File: config.mk
export PLATFORM = ihp-sg13g2
export DESIGN_NAME = muldiv_sequencer
export DESIGN_NICKNAME = d
export VERILOG_FILES = /design/src/rtl/muldiv_sequencer.sv
export SDC_FILE = /design/constraint.sdc
export NUM_CORES = 2
export LEC_CHECK = 0
export BUFFER_PORTS_ARGS = -buffer_cell sg13g2_buf_2
export CAP_MARGIN = 5
export CORE_AREA = 18 18 681 684
export CTS_BUF_LIST = sg13g2_buf_16
export DETAILED_ROUTE_END_ITERATION = 8
export DIE_AREA = 0 0 699 702
export GPL_TIMING_DRIVEN = 0
export PLACE_DENSITY = 0.41
export REMOVE_ABC_BUFFERS = 1
export SETUP_SLACK_MARGIN = 0.1
export SYNTH_ARGS = -nofsm -noshare
export SYNTH_HDL_FRONTEND = slang
export SYNTH_SLANG_ARGS = --single-unit
File: constraint.sdc
create_clock -name CLK -period 6.5 [get_ports CLK]
set_input_delay 1.3 -clock CLK [delete_from_list [all_inputs] [get_ports CLK]]
set_output_delay 1.3 -clock CLK [all_outputs]
set_load 0.02 [all_outputs]
File: src/rtl/muldiv_sequencer.sv
// RV32M execution unit for EX: a shared multi-cycle multiplier and a radix-2 restoring divider.
// It holds the pipeline through STALL and produces one RESULT per accepted instruction.
module muldiv_sequencer #(
  parameter int XLEN       = 32,
  parameter int MUL_CYCLES = 4
) (
  input  logic            CLK,
  input  logic            RESET,
  input  logic            START,
  input  logic [2:0]      OP,
  input  logic [XLEN-1:0] OPERAND_A,
  input  logic [XLEN-1:0] OPERAND_B,
  input  logic            FLUSH,
  output logic            STALL,
  output logic            BUSY,
  output logic            DONE,
  output logic [XLEN-1:0] RESULT
);

  localparam int CNT_MAX = (MUL_CYCLES > XLEN) ? MUL_CYCLES : XLEN;
  localparam int CNT_W   = $clog2(CNT_MAX);

  typedef enum logic [2:0] {S_IDLE, S_MUL, S_DIV, S_FIXUP, S_DONE} state_t;

  state_t            state, state_next;
  logic [2:0]        op_q;
  logic [XLEN-1:0]   a_q, b_q, quo_q, rem_q;
  logic [CNT_W-1:0]  cnt;
  logic              q_sign, r_sign;

  // Decode of the instruction presented in IDLE.
  logic            accept, in_is_mul, in_signed_div, div_zero, div_ovf;
  logic [XLEN-1:0] a_mag, b_mag;

  assign accept        = (state == S_IDLE) && START && !FLUSH;
  assign in_is_mul     = !OP[2];
  assign in_signed_div = OP[2] && !OP[0];
  assign a_mag         = (in_signed_div && OPERAND_A[XLEN-1]) ? -OPERAND_A : OPERAND_A;
  assign b_mag         = (in_signed_div && OPERAND_B[XLEN-1]) ? -OPERAND_B : OPERAND_B;
  assign div_zero      = (OPERAND_B == '0);
  assign div_ovf       = in_signed_div && (OPERAND_A == {1'b1, {(XLEN-1){1'b0}}})
                         && (OPERAND_B == '1);

  // Low 2*XLEN bits of the product of the extended operands equal the signed/unsigned product.
  logic            a_ext, b_ext;
  logic [2*XLEN-1:0] product;

  assign a_ext   = a_q[XLEN-1] && ((op_q[1:0] == 2'b01) || (op_q[1:0] == 2'b10));
  assign b_ext   = b_q[XLEN-1] && (op_q[1:0] == 2'b01);
  assign product = {{XLEN{a_ext}}, a_q} * {{XLEN{b_ext}}, b_q};

  // Divider step: quo_q doubles as the dividend shift register, MSB first.
  logic [XLEN:0]   rem_shift, rem_diff;
  logic            rem_ge;
  logic [XLEN-1:0] rem_next;

  assign rem_shift = {rem_q, quo_q[XLEN-1]};
  assign rem_diff  = rem_shift - {1'b0, b_q};
  assign rem_ge    = (rem_shift >= {1'b0, b_q});
  assign rem_next  = rem_ge ? rem_diff[XLEN-1:0] : rem_shift[XLEN-1:0];

  always_ff @(posedge CLK) begin
    if (RESET) state <= S_IDLE;
    else       state <= state_next;
  end

  // NOTE: every signal written here gets a default first so no latch is inferred.
  always_comb begin
    state_next = state;
    unique case (state)
      S_IDLE: begin
        if (accept) begin
          if (in_is_mul)               state_next = S_MUL;
          else if (div_zero || div_ovf) state_next = S_FIXUP;
          else                          state_next = S_DIV;
        end
      end
      S_MUL:   if (cnt == '0) state_next = S_DONE;
      S_DIV:   if (cnt == '0) state_next = S_FIXUP;
      S_FIXUP: if (cnt == '0) state_next = S_DONE;
      S_DONE:  state_next = S_IDLE;
      default: state_next = S_IDLE;
    endcase
    if (FLUSH) state_next = S_IDLE;
  end

  assign STALL = accept || (state == S_MUL) || (state == S_DIV) || (state == S_FIXUP);
  assign BUSY  = (state != S_IDLE);
  assign DONE  = (state == S_DONE);

  // FIXUP runs two steps: cnt==1 applies the signs, cnt==0 selects and loads RESULT.
  // Divide special cases preload their answers and enter at the cnt==0 step.
  // NOTE: sequential state uses non-blocking assignments so every register sees pre-edge values.
  always_ff @(posedge CLK) begin
    if (RESET) begin
      op_q   <= '0;
      a_q    <= '0;
      b_q    <= '0;
      quo_q  <= '0;
      rem_q  <= '0;
      cnt    <= '0;
      q_sign <= 1'b0;
      r_sign <= 1'b0;
      RESULT <= '0;
    end else if (!FLUSH) begin
      unique case (state)
        S_IDLE: begin
          if (accept) begin
            op_q   <= OP;
            a_q    <= in_is_mul ? OPERAND_A : a_mag;
            b_q    <= in_is_mul ? OPERAND_B : b_mag;
            q_sign <= 1'b0;
            r_sign <= 1'b0;
            if (in_is_mul) begin
              cnt <= CNT_W'(MUL_CYCLES - 1);
            end else if (div_zero) begin
              quo_q <= '1;
              rem_q <= OPERAND_A;
              cnt   <= '0;
            end else if (div_ovf) begin
              quo_q <= {1'b1, {(XLEN-1){1'b0}}};
              rem_q <= '0;
              cnt   <= '0;
            end else begin
              quo_q  <= a_mag;
              rem_q  <= '0;
              cnt    <= CNT_W'(XLEN - 1);
              q_sign <= in_signed_div && (OPERAND_A[XLEN-1] ^ OPERAND_B[XLEN-1]);
              r_sign <= in_signed_div && OPERAND_A[XLEN-1];
            end
          end
        end
        S_MUL: begin
          cnt <= cnt - 1'b1;
          if (cnt == '0)
            RESULT <= (op_q[1:0] == 2'b00) ? product[XLEN-1:0] : product[2*XLEN-1:XLEN];
        end
        S_DIV: begin
          rem_q <= rem_next;
          quo_q <= {quo_q[XLEN-2:0], rem_ge};
          cnt   <= (cnt == '0) ? CNT_W'(1) : cnt - 1'b1;
        end
        S_FIXUP: begin
          if (cnt != '0) begin
            if (q_sign) quo_q <= -quo_q;
            if (r_sign) rem_q <= -rem_q;
            cnt <= '0;
          end else begin
            RESULT <= op_q[1] ? rem_q : quo_q;
          end
        end
        default: ;
      endcase
    end
  end

endmodule

==> summary.md <==
| Metric | Value |
|---|---|
| Outcome | finished, violations left |
| Failing checks | max-fanout violations |
| Core area | 438000 sq um |
| WL/cell | 38.9 microns |
| Xor and xnor area share after synthesis | 26.2% |
| Top post-synthesis cells by area | xnor2_1, nand2_1, o21ai_1 |
| Synth Area per Inst | 11.0 sq um |
| Share of cells above drive strength 1 | 8.00% |
| Non-filler cells, final | 12300 |
| Metal2 WL | 209 mm |
| CTS buffer count | 49 |
| Hold crit path type | register to register |
| Die H | 702 microns |
| R2R setup slack | 0.39 ns |
| Peak supply drop | 5.11 mV |
| Worst Min Path Start | q_sign |
| Hold WS | 0.297 ns |
| R2R depth | 41 |
| Final Power | 0.00720 W |
| Gate power share | 56.3% |
| Final Skew | 0.0191 ns |
| First DRT Iteration DRCs | 6492 |
| Req. time, crit path | 6.69 ns |
| Vias in the first global route | 75100 |
| Root Buffer | buf_16 |
| # nets final | 12400 |
| Seq pwr share | 21.5% |
| Number of max-cap violations | 0 |
| P_int | 0.00405 W |
| Commonest non-fill, non-tap cell in the layout | nand2_1 |
| Worst-Margin Slew | 0.854 ns |
| Mux share of post-synthesis cell area | 0.747% |
| Metal3 wire length | 227 mm |
| Yosys top cell by area | xnor2_1 |
| Startpoint types | register |
| RR Startpoint | a_q[8] |
| Clock transition at the registers of the reported paths | 0.02 ns |
| Worst-Skew Late Latency | 0.33 ns |
| Area Growth Syn to Fin | 1.68% |
| Synth warn | 1 |
| Main combinational cell family by area after synthesis | simple AND/OR/NAND/NOR gates |
| Final Hold Viols | 0 |
| Clock share of power | 22.2% |
| Worst setup startpoint | a_q[8] |
| Initial antenna violation count | 17 |
| Sequential share of the synthesized area | 6.42% |
| Highest-count cells in the layout ignoring fill and taps | nand2_1, xnor2_1, o21ai_1, nor2_1, buf_1 |
| Register area | 8480 sq um |
| Die X | 699 microns |
| Clk sinks | 172 |
| Metal4 WL | 38.0 mm |
| GRT overflow | 0 |
| Critical path buffers and inverters | 12 |
| Total GRT Usage | 11.9% |
| Max-fanout violation count | 1 |
| I/O pin count | 106 |
| First-pass GRT wire length | 646 mm |
| Fillcell total | 30800 |
| CP Capture Type | register |
| Final-report setup violation count | 0 |
| DRT antenna net count | 0 |
| Starting Density | 29.9% |
| Max incr delay on CP | 0.51 ns |
| Compound-Gate Fraction of Synth Area | 20.8% |
| Switch Pwr | 0.00313 W |
| Setup Crit Path Kind | register to register |
| Post-route clock period utilization | 93.9% |
| Cts hold-fix bufs | 0 |
| Max Clk Rate | 0.164 GHz |
| Hpwl dp | 406 mm |
| Yosys top cell area share | 19.9% |
| Max clock buf depth | 3 |
| Switching Fraction | 43.5% |
| Worst path top cell family by delay | compound AO/OA/AOI/OAI gates |
| Via count | 82600 |
| Drt drc | 0 |
| Largest net degree at the start of global routing | 17 |
| Simple-Gate Fraction of Synth Area | 30.7% |
| Hold Path Depth | 2 |
| Final wirelength | 478 mm |
| Worst-path fanout max | 8 |
| Crit path depth | 41 |
| Rel. slew slack | 65.9% |
| Area taken by multi-input logic gates | 103000 sq um |
| Final min period | 6.11 ns |
| IO buf count | 105 |
| FF+latch count, synth | 172 |
| Row count | 175 |
| RSZ-0062 raised after global routing | yes |
| GPL Wtd Cong | 0.477 |
| Final Max Tran Viols | 0 |
| Placed Cells | 11700 |
| H-tree levels | 5 |
| TritonCTS clock tree | built |
| Yosys cell types | 44 |
| Pre-antenna DRT Iters | 5 |
| Pleak | 19500 nW |
| Pwr Density | 54.0 nW/um^2 |
| Post-Synthesis Cells | 12000 |
| DR vias/cell | 6.71 |
| Slowest CP cell | o21ai_1 |
| Top cell by count, worst path | xnor2_1 |
| Cell Area, Synth | 131000 sq um |
| Tap cells | 0 |
| Worst EP arrival | 6.30 ns |
| Main flop type after synthesis | dfrbpq_1 |
| Die area | 491000 sq um |
registers in the layout (all words and copies together), names as in the netlist:
| register | flops |
|---|---|
| a_q | 32 |
| state | 3 |
| r_sign | 1 |
| q_sign | 1 |
| op_q | 2 |
| cnt | 5 |
| rem_q | 32 |
| RESULT | 32 |
| quo_q | 32 |
| b_q | 32 |
worst min-delay path: cells and delay by family, from the launching register on:
kind,cells,cell delay [ns]
flops,1,0.17
simple gates,1,0.03
compound gates,1,0.05
path summary, 6_finish.rpt:
path	to
worst max-delay path	RESULT[20]
worst max register to register	RESULT[20]
worst min register to register	q_sign
worst min-delay path	q_sign
power groups by stage:
| stage | sequential [W] | clock [W] | combinational [W] |
|---|---|---|---|
| floorplan | 0.00169 | 0 | 0.00208 |
| global placement | 0.00198 | 0 | 0.00286 |
| detailed placement | 0.00155 | 0 | 0.00356 |
| CTS | 0.00154 | 0.00160 | 0.00371 |
| global route | 0.00155 | 0.00165 | 0.00439 |
| finish | 0.00155 | 0.00160 | 0.00406 |
kinds of logic after synthesis:
group / count (synthesis)
and+or+nand+nor: 4820
AOI/OAI and AO/OA: 2738
xor gates and xnor gates: 2367
buffers and inverters: 1801
DFF: 172
muxes: 54
other: 1
final cells by class:
type                       instances  area share (%)
sequential                       172            6.35
clock inverter                    12          0.0490
tie                              172           0.936
antenna                            3          0.0122
clock buffer                      49            1.67
timing repair buffer            1651            12.4
multi-input combinational       9979            77.5
inverter                         271            1.13
repair_timing:
action	in CTS	in global routing
resized for setup	412	577
pin swaps	128	363
setup buffers	178	393
endpoints found under the hold margin	0	0
setup endpoints to repair	55	57
synthesized netlist by cell type, types with 40 or more instances:
| cell type | n |
|---|---|
| a21o_1 | 285 |
| a21oi_1 | 811 |
| a221oi_1 | 144 |
| a22oi_1 | 286 |
| and2_1 | 304 |
| and3_1 | 69 |
| buf_1 | 837 |
| buf_16 | 40 |
| buf_2 | 210 |
| buf_4 | 198 |
| buf_8 | 244 |
| dfrbpq_1 | 172 |
| inv_1 | 264 |
| mux2_1 | 54 |
| nand2_1 | 1829 |
| nand2b_1 | 231 |
| nand3_1 | 264 |
| nand4_1 | 253 |
| nor2_1 | 960 |
| nor2b_1 | 151 |
| nor3_1 | 267 |
| o21ai_1 | 1195 |
| or2_1 | 254 |
| or3_1 | 64 |
| xnor2_1 | 1795 |
| xor2_1 | 572 |
metal layers:
metal / part of all wire, % / GRT usage (%)
Metal5: 0.94 / 0.290
Metal4: 7.9 / 1.29
Metal3: 47 / 21.0
Metal2: 44 / 25.7
metrics by stage:
step                area [sq um]  setup TNS, ns  util [%]  worst slack [ns]
global placement          115000        -231.56      26.2             -6.44
finish                    133000              0      30.5             0.394
global route              133000        -0.0305      30.4           -0.0305
floorplan                 114000          -5.51         -            -0.775
detailed placement        122000         -62.51      27.9             -2.70
CTS                       127000              0      29.0             0.100
No activity file was read; power rests on OpenSTA's default activity.
